**src/rtl/mod_74x163_counter.sv**
```systemverilog
// Synchronous binary counter built from cascaded 74x163-style 4-bit slices (clear, load, ENP/ENT, RCO).
// Define MOD_74X163_COUNTER_MODULO_EN to add a decoded terminal-count clear at MODULUS-1.
module mod_74x163_counter #(
    parameter int WIDTH   = 4,
    parameter int MODULUS = 16
) (
    input  logic             CLK,
    input  logic             RST,
    input  logic             LD,
    input  logic             ENP,
    input  logic             ENT,
    input  logic [WIDTH-1:0] D,
    output logic [WIDTH-1:0] Q,
    output logic             RCO
);
    localparam int SLICES = WIDTH / 4;
`ifdef MOD_74X163_COUNTER_MODULO_EN
    localparam bit MODULO_EN = 1'b1;
    localparam logic [WIDTH-1:0] TC = WIDTH'(MODULUS - 1);
`else
    localparam bit MODULO_EN = 1'b0;
`endif

    if (WIDTH < 4 || (WIDTH % 4) != 0) begin : g_bad_width
        $error("mod_74x163_counter: WIDTH must be a positive multiple of 4");
    end
    if (MODULO_EN && (MODULUS < 2 || MODULUS > (1 << WIDTH))) begin : g_bad_modulus
        $error("mod_74x163_counter: MODULUS must be in 2..2**WIDTH");
    end

    logic [WIDTH-1:0]  q_q;
    logic [WIDTH-1:0]  q_d;
    logic [SLICES-1:0] slice_rco;
    logic              ent_k;
    logic [3:0]        nib;
    logic              rco_int;

    // Each slice counts when ENP and its chained ENT are high; its RCO feeds the next slice's ENT.
    always_comb begin
        q_d       = q_q;
        slice_rco = '0;
        ent_k     = ENT;
        nib       = '0;
        for (int k = 0; k < SLICES; k++) begin
            nib          = q_q[4*k +: 4];
            slice_rco[k] = ent_k & (nib == 4'hF);
            if (ENP && ent_k) begin
                q_d[4*k +: 4] = nib + 4'd1;
            end
            ent_k = slice_rco[k];
        end
`ifdef MOD_74X163_COUNTER_MODULO_EN
        // Decoded terminal count: out-of-range values above TC still wrap through all-ones.
        rco_int = ENT & (q_q == TC);
        if (ENP && rco_int) begin
            q_d = '0;
        end
`else
        rco_int = slice_rco[SLICES-1];
`endif
        if (LD) begin
            q_d = D;
        end
    end

    always_ff @(posedge CLK) begin
        if (RST) begin
            q_q <= '0;
        end else begin
            q_q <= q_d;
        end
    end

    assign Q   = q_q;
    assign RCO = rco_int;

endmodule
```
**config.mk**
```make
export PLATFORM = ihp-sg13g2
export DESIGN_NAME = mod_74x163_counter
export DESIGN_NICKNAME = d
export VERILOG_FILES = /design/src/rtl/mod_74x163_counter.sv
export SDC_FILE = /design/constraint.sdc
export NUM_CORES = 1
export LEC_CHECK = 0
export BUFFER_PORTS_ARGS = -buffer_cell sg13g2_buf_4
export CORE_AREA = 22 22 85 88
export CTS_BUF_LIST = sg13g2_buf_4
export DETAILED_ROUTE_END_ITERATION = 10
export DIE_AREA = 0 0 107 110
export PLACE_DENSITY = 0.38
export SLEW_MARGIN = 20
export SYNTH_ARGS = -nofsm -noshare
export SYNTH_HDL_FRONTEND = slang
export SYNTH_SLANG_ARGS = --single-unit
```
**constraint.sdc**
```tcl
create_clock -name CLK -period 0.8 [get_ports CLK]
set_input_delay 0.08 -clock CLK [delete_from_list [all_inputs] [get_ports CLK]]
set_output_delay 0.08 -clock CLK [all_outputs]
set_load 0.05 [all_outputs]
```
Word-level counts from Yosys, hierarchy flattened
Index checks and enable logic that the tools add are counted.
{ "op_classes": {"reduce_logical": 2, "magnitude_cmp": 0, "div_mod_pow": 0, "addsub": 1, "n_eq_ne": 1, "mul": 0, "shift": 0, "mux": 2, "bitwise_logic": 1} }
{ "op_table": {"columns": ["cell", "count"], "rows": [
  ["$mux W4", 2],
  ["$add A4 B1 Y4 const B", 1],
  ["$eq A4 B4 Y1 const B", 1],
  ["$reduce_bool A2 Y1", 1],
  ["$and A1 B1 Y1", 1],
  ["$logic_and A1 B1 Y1", 1]
]} }
{ "word_totals": {"ram_bits": 0, "word_cells": 8, "in_bits": 9, "memories": 0, "reg_bits": 4, "output_inout_bits": 5, "latch_bits": 0, "rom_bits": 0} }

Logic depth before layout (Yosys ltp)
Gate-level depths: netlist of run 1.
{ "logic_depth": {"depth_word": 3, "mapped_depth": 4, "depth_no_buf": 4} }

Worst setup path after synthesis of run 1
OpenSTA, ideal clock, no wires.
{ "synth_path": {"kind": "register -> register", "startpoint": "register q_q[0], in the netlist Q[0]", "endpoint": "register q_q[3], in the netlist Q[3]", "arrival_ns": 0.779, "t_required_ns": 0.677, "setup_ns": 0.123, "path_buffers": 0, "slack_ns": -0.103, "path_stages_with_launch": 5, "period_less_slack_ns": 0.903, "cell_sequence": "dfrbpq_1 and3_1 nand3_1 xor2_1 a21oi_1"} }
{ "synth_between": {"elab_chain_cells": 3} }
{ "synth_rtl": {"columns": ["element", "line", "source"], "rows": [
  ["start: declaration", "31", "logic [WIDTH-1:0] q_q;"],
  ["start signal: assignment", "70", "q_q <= q_d;"],
  ["$add A4 B1 Y4", "48", "q_d[4*k +: 4] = nib + 4'd1;"],
  ["$mux W4", "47", "if (ENP && ent_k) begin"],
  ["$mux W4", "61", "if (LD) begin"]
]} }
No other way between the ends. The select of a mux whose other input is x is not followed.
A chain may end at the register's enable or synchronous reset.

Worst setup path after layout of run 1
{ "layout_path": {"startpoint": "register q_q[1], in the netlist Q[1]", "endpoint": "output RCO"} }
{ "layout_between": {"elab_chain_cells": 2} }
{ "layout_rtl": {"columns": ["element", "line", "source"], "rows": [
  ["$eq A4 B4 Y1", "46", "slice_rco[k] = ent_k & (nib == 4'hF);"],
  ["$and A1 B1 Y1", "46", null],
  ["end: declaration", "14", "output logic RCO"]
]} }
No other way between the ends.

==> results of run 1 <==
-- routing by layer --
metal   global-route usage, %  vias to the layer above  share of wire (%)
Metal1                      -                      139                  -
Metal2                   3.10                      103                 42
Metal3                   2.83                        0                 58
Metal4                      0                        0                  0
Metal5                      0                        -                  0
-- final cells by class --
class | count | area [sq um] | share of cell area (%)
clock inverter | 1 | 5.44 | 0.733
clock buffer | 3 | 43.5 | 5.87
inverter | 2 | 10.9 | 1.47
tie | 4 | 29.0 | 3.91
timing repair buffer | 17 | 243 | 32.8
multi-input combinational | 21 | 209 | 28.1
sequential | 4 | 201 | 27.1
-- layout by cell type, fill, tap and decap left out, drive strengths merged, types with 2 or more instances in the layout --
cell type,Yosys,layout
buf,0,20
nand2,7,7
tiehi,1,4
a21oi,4,4
dfrbpq,4,4
inv,2,3
xnor2,3,3
and3,2,2
nand3,2,2
-- worst max-delay path: stages (launching register included) --
cell and delay [ns]:
dfrbpq_2 0.19, and3_1 0.13, and3_1 0.14, buf_8 0.09
-- path summary, 6_finish.rpt --
| path | from | endpoint | depth (start not counted) |
|---|---|---|---|
| hold / removal | RST | Q[1] | 2 |
| hold reg to reg | Q[3] | Q[3] | 2 |
| setup / recovery | Q[1] | RCO | 3 |
| setup reg to reg | Q[1] | Q[2] | 5 |
-- per-stage QoR --
stage	std cells	setup TNS (ns)
5_1_grt	52	-0.0564
2_1_floorplan	31	0
3_5_place_dp	44	0
3_3_place_gp	44	0
4_1_cts	50	0
6_report	52	0
-- what timing repair did --
action                     4_1_cts  5_1_grt
resized for setup                1        1
setup buffers                    2        2
cloned                           0        0
hold buffers                     0        0
setup endpoints to repair        1        2
pin swaps                        1        6
-- cells by family (layout without fill, tap and decap cells) --
kind of cell           after synthesis  after routing
flip-flops                           4              4
XOR/XNOR                             4              4
AO/OA/AOI/OAI                        5              5
buffers and inverters                2             23
AND/OR/NAND/NOR                     12             12
other                                1              4
-- power groups by stage --
stage | Clock (uW) | Combinational [uW] | Sequential, uW
2_1_floorplan | 0 | 19.6 | 317
3_3_place_gp | 0 | 85.6 | 299
3_5_place_dp | 0 | 85.1 | 299
4_1_cts | 207 | 91.8 | 294
5_1_grt | 221 | 106 | 296
6_report | 201 | 97.3 | 294
==> qor.csv, run 1 <==
stage;metric;value;unit
yosys;Synth Register Bits;4;
floorplanning;die area;11800;sq um
clock_network;CTS Root Cell;buf_4;
power;Power, Total;593;uW
run;Max Cap Violations;0;
power;Clk pwr share;34.0;%
place;DP Area;639;sq um
drt;routed wl Metal4;0;um
outcome;status;finished clean;
layout;diode count;0;
worst_hold_path;Hold Path Class;in -> reg;
yosys;cell taking the most area after synthesis;dfrbpq_1;
power;Internal;477;uW
drt;vias per cell;4.65;
floorplanning;floorplan core area;4040;sq um
yosys;synthesized area;423;sq um
timing;setup violators final;0;
floorplanning;Tapcells;0;
clock_network;Clock Sinks;4;
yosys;area share of the largest cell type after synthesis;46.4;%
yosys;Most used DFF post-synth;dfrbpq_1;
timing;Slew Viols, Final;0;
critical_path;worst path arrival time;0.71;ns
power;Cell Pwr Density;799;nW/um^2
critical_path;CP Max Fanout;3;
floorplanning;Die X;107;um
power;Comb power frac;16.4;%
drt;Final ANT Viol Nets;0;
yosys;number of distinct library cells after synthesis;11;
critical_path;CP endpoint kind;output port;
critical_path;worst setup path class;reg -> out;
clock_network;Num CTS Buffers;3;
timing;actual slew at the worst max-slew pin;0.107;ns
drt;DR iter-0 viols;12;
floorplanning;IO Count;14;
power;Lkg Pwr;0.208;uW
timing;RSZ-0062 raised after global routing;true;
yosys;xor and xnor area share after synthesis;13.7;%
drt;drt pass-1 iters;4;
drt;Via Count;242;
layout;# fillers;309;
power;worst IR drop on VDD;3.48;mV
timing;period utilisation layout;99.0;%
timing;Final WS setup;0.00787;ns
floorplanning;cell row count;17;
yosys;top post-synthesis cells by area;dfrbpq_1 46%, nand2_1 12%, xnor2_1 10%;
timing;maximum clock frequency;1.26;GHz
grt;GRT overflow;0;
timing;skew final;0.00406;ns
layout;area added between synthesis and finish;75.5;%
clock_network;H-Tree Depth;1;
drt;DRC violation count after routing;0;
drt;Metal2 Routed Length;478;um
yosys;Seq/Total Area, Yosys;46.4;%
timing;Min Hold Slack;0.0585;ns
clock_network;CTS clk-pin slew, worst paths;0.03;ns
grt;GR Util All Layers;1.48;%
layout;Design Area, Final;742;sq um
yosys;most frequent cell after synthesis;nand2_1;
drt;Metal3 WL;652;um
place;dpl ws;0.0498;ns
place;input/output buffers;13;
floorplanning;Initial Utilization;10.5;%
clock_network;CTS max path bufs;2;
yosys;largest family of logic cells by synthesized area;simple AND/OR/NAND/NOR gates;
timing;max-fanout violation count;0;
power;Sw Share;19.5;%
layout;number of flip-flops in the largest register;4;
grt;initial antenna violation count;0;
yosys;simple-gate share of the synthesized area;24.9;%
power;Switch Pwr;116;uW
clock_network;CTS tree;done;
yosys;complex-gate fraction of the synthesized area;10.7;%
layout;Final Util;18.4;%
timing;Final Hold Vio Count;0;
critical_path;Startpoint Class;register;
grt;largest net degree at the start of global routing;6;
drt;routed length per instance;21.7;um
drt;Post-Route WL;1130;um
grt;vias in the first global route;290;
yosys;Synth top cells by count;7 x nand2_1, 4 x a21oi_1, 4 x dfrbpq_1;
yosys;multiplexer share of the synthesized area;0;%
place;Final Wtd Congestion;0.500;
timing;worst rel slew slack;95.7;%
critical_path;register-to-register setup slack;0.05;ns
critical_path;Worst EP required;0.72;ns
floorplanning;die height;110;um
power;sequential fraction of design power;49.6;%
yosys;post-synthesis cell count;28;
yosys;Avg Cell Area, Syn;15.1;sq um
timing;clock period minus worst slack;0.792;ns
layout;Nets;62;
layout;share of cells above drive strength 1;38.5;%
yosys;Yosys warning count;1;
grt;first-pass GRT wire length;1660;um
clock_network;Clock Latency Late Sink;0.16;ns
Power figures use the tool's default switching activity.
==> run 2, diff against run 1 <==
--- a/config.mk
+++ b/config.mk
@@ -5,12 +5,13 @@
 export SDC_FILE = /design/constraint.sdc
 export NUM_CORES = 1
 export LEC_CHECK = 0
+export ABC_AREA = 1
 export BUFFER_PORTS_ARGS = -buffer_cell sg13g2_buf_4
 export CORE_AREA = 22 22 85 88
 export CTS_BUF_LIST = sg13g2_buf_4
 export DETAILED_ROUTE_END_ITERATION = 10
 export DIE_AREA = 0 0 107 110
-export PLACE_DENSITY = 0.38
+export PLACE_DENSITY = 0.4
 export SLEW_MARGIN = 20
 export SYNTH_ARGS = -nofsm -noshare
 export SYNTH_HDL_FRONTEND = slang
==> qor.csv, run 2 <==
stage;metric;value;unit;change
drt;Final ANT Viol Nets;0;;unchanged
yosys;Avg Cell Area, Syn;13.2;sq um;was 15.1 sq um
power;worst IR drop on VDD;1.17;mV;was 3.48 mV
drt;Metal3 WL;631;um;was 652 um
yosys;Yosys warning count;1;;unchanged
drt;routed wl Metal4;0;um;unchanged
floorplanning;Die X;107;um;unchanged
timing;worst rel slew slack;94.5;%;was 95.7%
layout;multi-input combinational cell area;230;sq um;was 209 sq um
layout;non-filler instance count after layout;62;;was 52
timing;clock period minus worst slack;0.778;ns;was 0.792 ns
worst_hold_path;Worst Hold Path Cells;2;;unchanged
layout;area added between synthesis and finish;72.2;%;was 75.5%
clock_network;Clock Sinks;4;;unchanged
yosys;Synth top cells by count;6 x a21oi_1, 6 x inv_1, 4 x dfrbpq_1, 4 x nand2_1;;was 7 x nand2_1, 4 x a21oi_1, 4 x dfrbpq_1
yosys;Most used DFF post-synth;dfrbpq_1;;unchanged
clock_network;H-Tree Depth;1;;unchanged
clock_network;Clock Latency Late Sink;0.15;ns;was 0.16 ns
grt;initial antenna violation count;0;;unchanged
yosys;post-synthesis cell count;35;;was 28
yosys;cell taking the most area after synthesis;dfrbpq_1;;unchanged
timing;Slew Viols, Final;0;;unchanged
grt;first-pass GRT wire length;1960;um;was 1660 um
yosys;largest family of logic cells by synthesized area;simple AND/OR/NAND/NOR gates;;unchanged
critical_path;CP endpoint kind;output port;;unchanged
clock_network;CTS Root Cell;buf_4;;unchanged
clock_network;CTS clk-pin slew, worst paths;0.03;ns;about the same
yosys;simple-gate share of the synthesized area;27.8;%;was 24.9%
drt;Metal2 Routed Length;650;um;was 478 um
critical_path;CP Cell Sequence;nand4_1, nor2b_2, buf_8;;was and3_1, and3_1, buf_8
timing;setup tns final;0;ns;unchanged
place;Final Wtd Congestion;0.482;;was 0.500
layout;Nets;73;;was 62
clock_network;CTS tree;done;;unchanged
yosys;multiplexer share of the synthesized area;0;%;unchanged
grt;GRT overflow;0;;unchanged
layout;diode count;0;;unchanged
yosys;xor and xnor area share after synthesis;3.14;%;was 13.7%
timing;maximum clock frequency;1.28;GHz;was 1.26 GHz
timing;setup violators final;0;;unchanged
yosys;Seq/Total Area, Yosys;42.4;%;was 46.4%
critical_path;CP Max Fanout;4;;was 3
layout;share of cells above drive strength 1;41.9;%;was 38.5%
floorplanning;cell row count;17;;unchanged
floorplanning;floorplan core area;4040;sq um;unchanged
drt;Post-Route WL;1280;um;was 1130 um
timing;Final Hold Vio Count;0;;unchanged
timing;max-fanout violation count;0;;unchanged
critical_path;Startpoint Class;register;;unchanged
yosys;Synth Register Bits;4;;unchanged
floorplanning;Tapcells;0;;unchanged
yosys;area share of the largest cell type after synthesis;42.4;%;was 46.4%
critical_path;worst path arrival time;0.70;ns;was 0.71 ns
worst_hold_path;Hold Path Class;in -> reg;;unchanged
critical_path;critical path's largest stage delay;0.20;ns;was 0.19 ns
power;Lkg Pwr;0.203;uW;was 0.208 uW
yosys;synthesized area;463;sq um;was 423 sq um
floorplanning;die height;110;um;unchanged
yosys;top post-synthesis cells by area;dfrbpq_1 42%, a21oi_1 12%, inv_1 7.1%;;was dfrbpq_1 46%, nand2_1 12%, xnor2_1 10%
place;input/output buffers;13;;unchanged
drt;vias per cell;4.63;;was 4.65
place;Final HPWL DP;1030;um;
timing;skew final;0.000473;ns;was 0.00406 ns
floorplanning;Initial Utilization;11.5;%;was 10.5%
timing;actual slew at the worst max-slew pin;0.137;ns;was 0.107 ns
outcome;status;finished clean;;unchanged
grt;vias in the first global route;311;;was 290
clock_network;CTS max path bufs;2;;unchanged
place;placed cell count;51;;was 44
floorplanning;IO Count;14;;unchanged
layout;commonest non-fill, non-tap cells in the layout;15 x buf_4, 7 x buf_1, 6 x inv_1, 6 x a21oi_1;;was 15 x buf_4, 7 x nand2_1, 4 x tiehi, 4 x a21oi_1
yosys;complex-gate fraction of the synthesized area;18.0;%;was 10.7%
floorplanning;die area;11800;sq um;unchanged
power;Power, Total;592;uW;was 593 uW
layout;commonest non-fill, non-tap cell in the layout;buf_4;;unchanged
run;Max Cap Violations;0;;unchanged
drt;Via Count;287;;was 242
drt;DR iter-0 viols;8;;was 12
drt;drt pass-1 iters;3;;was 4
yosys;number of distinct library cells after synthesis;14;;was 11
drt;routed length per instance;20.7;um;was 21.7 um
drt;DRC violation count after routing;0;;unchanged
grt;largest net degree at the start of global routing;7;;was 6
layout;# fillers;314;;was 309
clock_network;Num CTS Buffers;3;;unchanged
power;Cell Pwr Density;743;nW/um^2;was 799 nW/um^2
layout;register area;203;sq um;was 201 sq um
critical_path;worst setup path class;reg -> out;;unchanged
critical_path;Slowest-stage cell, CP;dfrbpq_2;;unchanged
grt;GR Util All Layers;1.69;%;was 1.48%
critical_path;R2R depth;5;;unchanged
layout;number of flip-flops in the largest register;4;;unchanged
critical_path;Worst EP required;0.72;ns;about the same
timing;period utilisation layout;97.3;%;was 99.0%
run 2: power by group:
part           total [uW]  internal, uW  switching, uW
Sequential            297           291           6.58
Combinational         109          49.7           59.0
Clock                 186           136           49.8
run 2: cells by family after synthesis:
kind of cell	Yosys count
simple gates	14
compound gates	9
buf+inv	6
flops	4
xor+xnor	1
other cells	1
run 2: per-stage QoR:
step           utilization [%]  area [sq um]  hold slack (ns)  worst slack, ns
4_1_cts                   18.6           751           0.0579           0.0133
6_report                  19.7           797           0.0613           0.0217
5_1_grt                   19.7           797           0.0583          -0.0175
3_5_place_dp              16.9           684            0.220            0.152
2_1_floorplan                -           495            0.133           0.0620
3_3_place_gp              16.9           684            0.223            0.146
run 2: layout make-up:
class                   count  share of cell area, %
inverters                   6                   4.10
flip-flops and latches      4                   25.5
repair buffers             21                   32.3
tie cells                   4                   3.64
multi-input cells          24                   28.9
clock buffers               3                   5.47
run 2: path summary, 6_finish.rpt:
path / startpoint / endpoint / slack, ns
setup / recovery: Q[2] / RCO / 0.02
hold / removal: RST / Q[0] / 0.06
setup reg to reg: Q[2] / Q[3] / 0.06
hold reg to reg: Q[3] / Q[3] / 0.37
run 2: critical path: cells and delay by family, from the launching register on:
kind	cells	cell delay, ns
buffers and inverters	1	0.10
flip-flops	1	0.20
AND/OR/NAND/NOR	2	0.25
run 2: timing repair:
action                                  CTS  global route
endpoints found under the setup margin    1             2
pin swaps                                 1             1
hold buffers                              0             0
setup buffers                             2             6
resized for setup                         1             1
run 2: layer usage:
metal	part of all wire (%)	global-route usage, %
Metal2	51	3.88
Metal3	49	2.96
Metal4	0	0
Metal5	0	0
==> run 3, diff against run 2 <==
--- a/config.mk
+++ b/config.mk
@@ -6,7 +6,7 @@
 export NUM_CORES = 1
 export LEC_CHECK = 0
 export ABC_AREA = 1
-export BUFFER_PORTS_ARGS = -buffer_cell sg13g2_buf_4
+export BUFFER_PORTS_ARGS = -buffer_cell sg13g2_buf_2
 export CORE_AREA = 22 22 85 88
 export CTS_BUF_LIST = sg13g2_buf_4
 export DETAILED_ROUTE_END_ITERATION = 10
==> qor.csv, run 3 (synthesized netlist as in run 2, its figures left out) <==
stage;metric;value;unit;change
timing;Slew Viols, Final;0;;unchanged
critical_path;worst r2r src;Q[0];;was Q[2]
drt;vias per cell;4.75;;was 4.63
critical_path;CP Cell Sequence;nand4_1, nor2b_2, buf_8;;unchanged
floorplanning;Initial Utilization;11.5;%;unchanged
timing;skew final;0.000335;ns;was 0.000473 ns
drt;DR iter-0 viols;5;;was 8
clock_network;CTS Root Cell;buf_4;;unchanged
power;worst IR drop on VDD;2.43;mV;was 1.17 mV
power;Lkg Pwr;0.207;uW;was 0.203 uW
timing;period utilisation layout;97.1;%;was 97.3%
timing;worst rel slew slack;94.6;%;was 94.5%
timing;actual slew at the worst max-slew pin;0.136;ns;was 0.137 ns
timing;Min Hold Slack;0.0701;ns;was 0.0613 ns
floorplanning;Tapcells;0;;unchanged
clock_network;CTS max path bufs;2;;unchanged
power;Cell Pwr Density;797;nW/um^2;was 743 nW/um^2
clock_network;Clock Sinks;4;;unchanged
clock_network;hold buffer count at cts;0;;unchanged
critical_path;CP endpoint kind;output port;;unchanged
grt;vias in the first global route;341;;was 311
drt;DRC violation count after routing;0;;unchanged
floorplanning;IO Count;14;;unchanged
worst_hold_path;hold_sp;RST;;unchanged
layout;diode count;0;;unchanged
power;Clk pwr share;32.6;%;was 31.4%
place;Final Wtd Congestion;0.488;;was 0.482
timing;clock period minus worst slack;0.777;ns;was 0.778 ns
power;Internal;462;uW;was 476 uW
drt;routed length per instance;19.6;um;was 20.7 um
power;sequential fraction of design power;51.7;%;was 50.2%
power;Switch Pwr;115;uW;about the same
drt;Via Count;290;;was 287
drt;Final ANT Viol Nets;0;;unchanged
layout;Final Util;17.9;%;was 19.7%
grt;Metal4 usage;0;%;unchanged
grt;GR Util All Layers;1.66;%;was 1.69%
clock_network;Num CTS Buffers;3;;unchanged
layout;Nets;72;;was 73
drt;Post-Route WL;1190;um;was 1280 um
floorplanning;cell row count;17;;unchanged
layout;commonest non-fill, non-tap cells in the layout;13 x buf_2, 6 x inv_1, 6 x a21oi_1, 6 x buf_1;;was 15 x buf_4, 7 x buf_1, 6 x inv_1, 6 x a21oi_1
clock_network;Clock Latency Late Sink;0.15;ns;about the same
critical_path;Startpoint Class;register;;unchanged
critical_path;worst setup path class;reg -> out;;unchanged
timing;RSZ-0062 raised after global routing;true;;
grt;first-pass GRT wire length;1920;um;was 1960 um
place;input/output buffers;13;;unchanged
critical_path;launch point of the worst path;Q[3];;was Q[2]
floorplanning;die height;110;um;unchanged
grt;GRT overflow;0;;unchanged
grt;GR peak layer;Metal2;;unchanged
layout;area added between synthesis and finish;56.5;%;was 72.2%
grt;Metal3 usage;2.96;%;unchanged
grt;largest net degree at the start of global routing;7;;unchanged
layout;Design Area, Final;724;sq um;was 797 sq um
timing;max-fanout violation count;0;;unchanged
power;Sw Share;19.9;%;was 19.5%
grt;initial antenna violation count;0;;unchanged
floorplanning;Die X;107;um;unchanged
critical_path;CP Max Fanout;4;;unchanged
critical_path;critical path's largest stage delay;0.20;ns;about the same
power;Comb power frac;15.7;%;was 18.4%
timing;setup tns final;0;ns;unchanged
worst_hold_path;Hold Path Class;in -> reg;;unchanged
layout;share of cells above drive strength 1;42.6;%;was 41.9%
layout;commonest non-fill, non-tap cell in the layout;buf_2;;was buf_4
run;Max Cap Violations;0;;unchanged
clock_network;H-Tree Depth;1;;unchanged
place;DP Area;613;sq um;was 684 sq um
place;Final HPWL DP;1020;um;was 1030 um
floorplanning;die area;11800;sq um;unchanged
outcome;status;finished clean;;unchanged
grt;routing usage on Metal2;3.76;%;was 3.88%
timing;Final Hold Vio Count;0;;unchanged
drt;drt pass-1 iters;2;;was 3
clock_network;CTS clk-pin slew, worst paths;0.03;ns;about the same
critical_path;Worst EP required;0.72;ns;about the same
critical_path;worst path arrival time;0.70;ns;about the same
timing;maximum clock frequency;1.29;GHz;was 1.28 GHz
clock_network;CTS tree;done;;unchanged
layout;number of flip-flops in the largest register;4;;unchanged
timing;setup violators final;0;;unchanged
critical_path;Slowest-stage cell, CP;dfrbpq_2;;unchanged
floorplanning;floorplan core area;4040;sq um;unchanged
[run 3: worst paths after layout]
check | endpoint | slack, ns | cells past startpoint
worst max-delay path | RCO | 0.02 | 3
worst max register to register | Q[3] | 0.10 | 5
worst min register to register | Q[1] | 0.31 | 2
worst min-delay path | Q[0] | 0.07 | 2
[run 3: worst max-delay path: cells and delay by family (launching register included)]
kind | cells | cell delay (ns)
buf+inv | 1 | 0.10
simple gates | 2 | 0.25
flops | 1 | 0.20
[run 3: routing by layer]
metal   vias up  routed length [um]
Metal4        0                   0
Metal5        -                   0
Metal1      168                   -
Metal3        0                 620
Metal2      122                 573
[run 3: layout make-up]
class,instances,area [sq um]
fill,312,3320
multi-input combinational,24,230
sequential,4,203
timing repair buffer,20,185
clock buffer,3,43.5
inverter,6,32.7
tie,4,29.0
[run 3: what timing repair did]
item                       in CTS  in global routing
gates resized for setup         2                  1
setup endpoints to repair       1                  3
pin swaps                       1                  1
setup buffers                   2                  5
cloned                          0                  0
[run 3: through the flow]
| stage | instances | total power (uW) | setup slack [ns] |
|---|---|---|---|
| floorplan | 38 | 348 | 0.0620 |
| global placement | 51 | 385 | 0.138 |
| detailed placement | 51 | 384 | 0.135 |
| CTS | 56 | 576 | 0.00821 |
| global route | 61 | 610 | -0.0230 |
| finish | 61 | 577 | 0.0230 |
[run 3: power by group through the flow]
stage	clock, uW	combinational, uW	sequential [uW]
2_1_floorplan	0	25.6	323
3_3_place_gp	0	81.7	303
3_5_place_dp	0	80.0	304
4_1_cts	193	83.9	299
5_1_grt	210	101	300
6_report	188	90.8	298
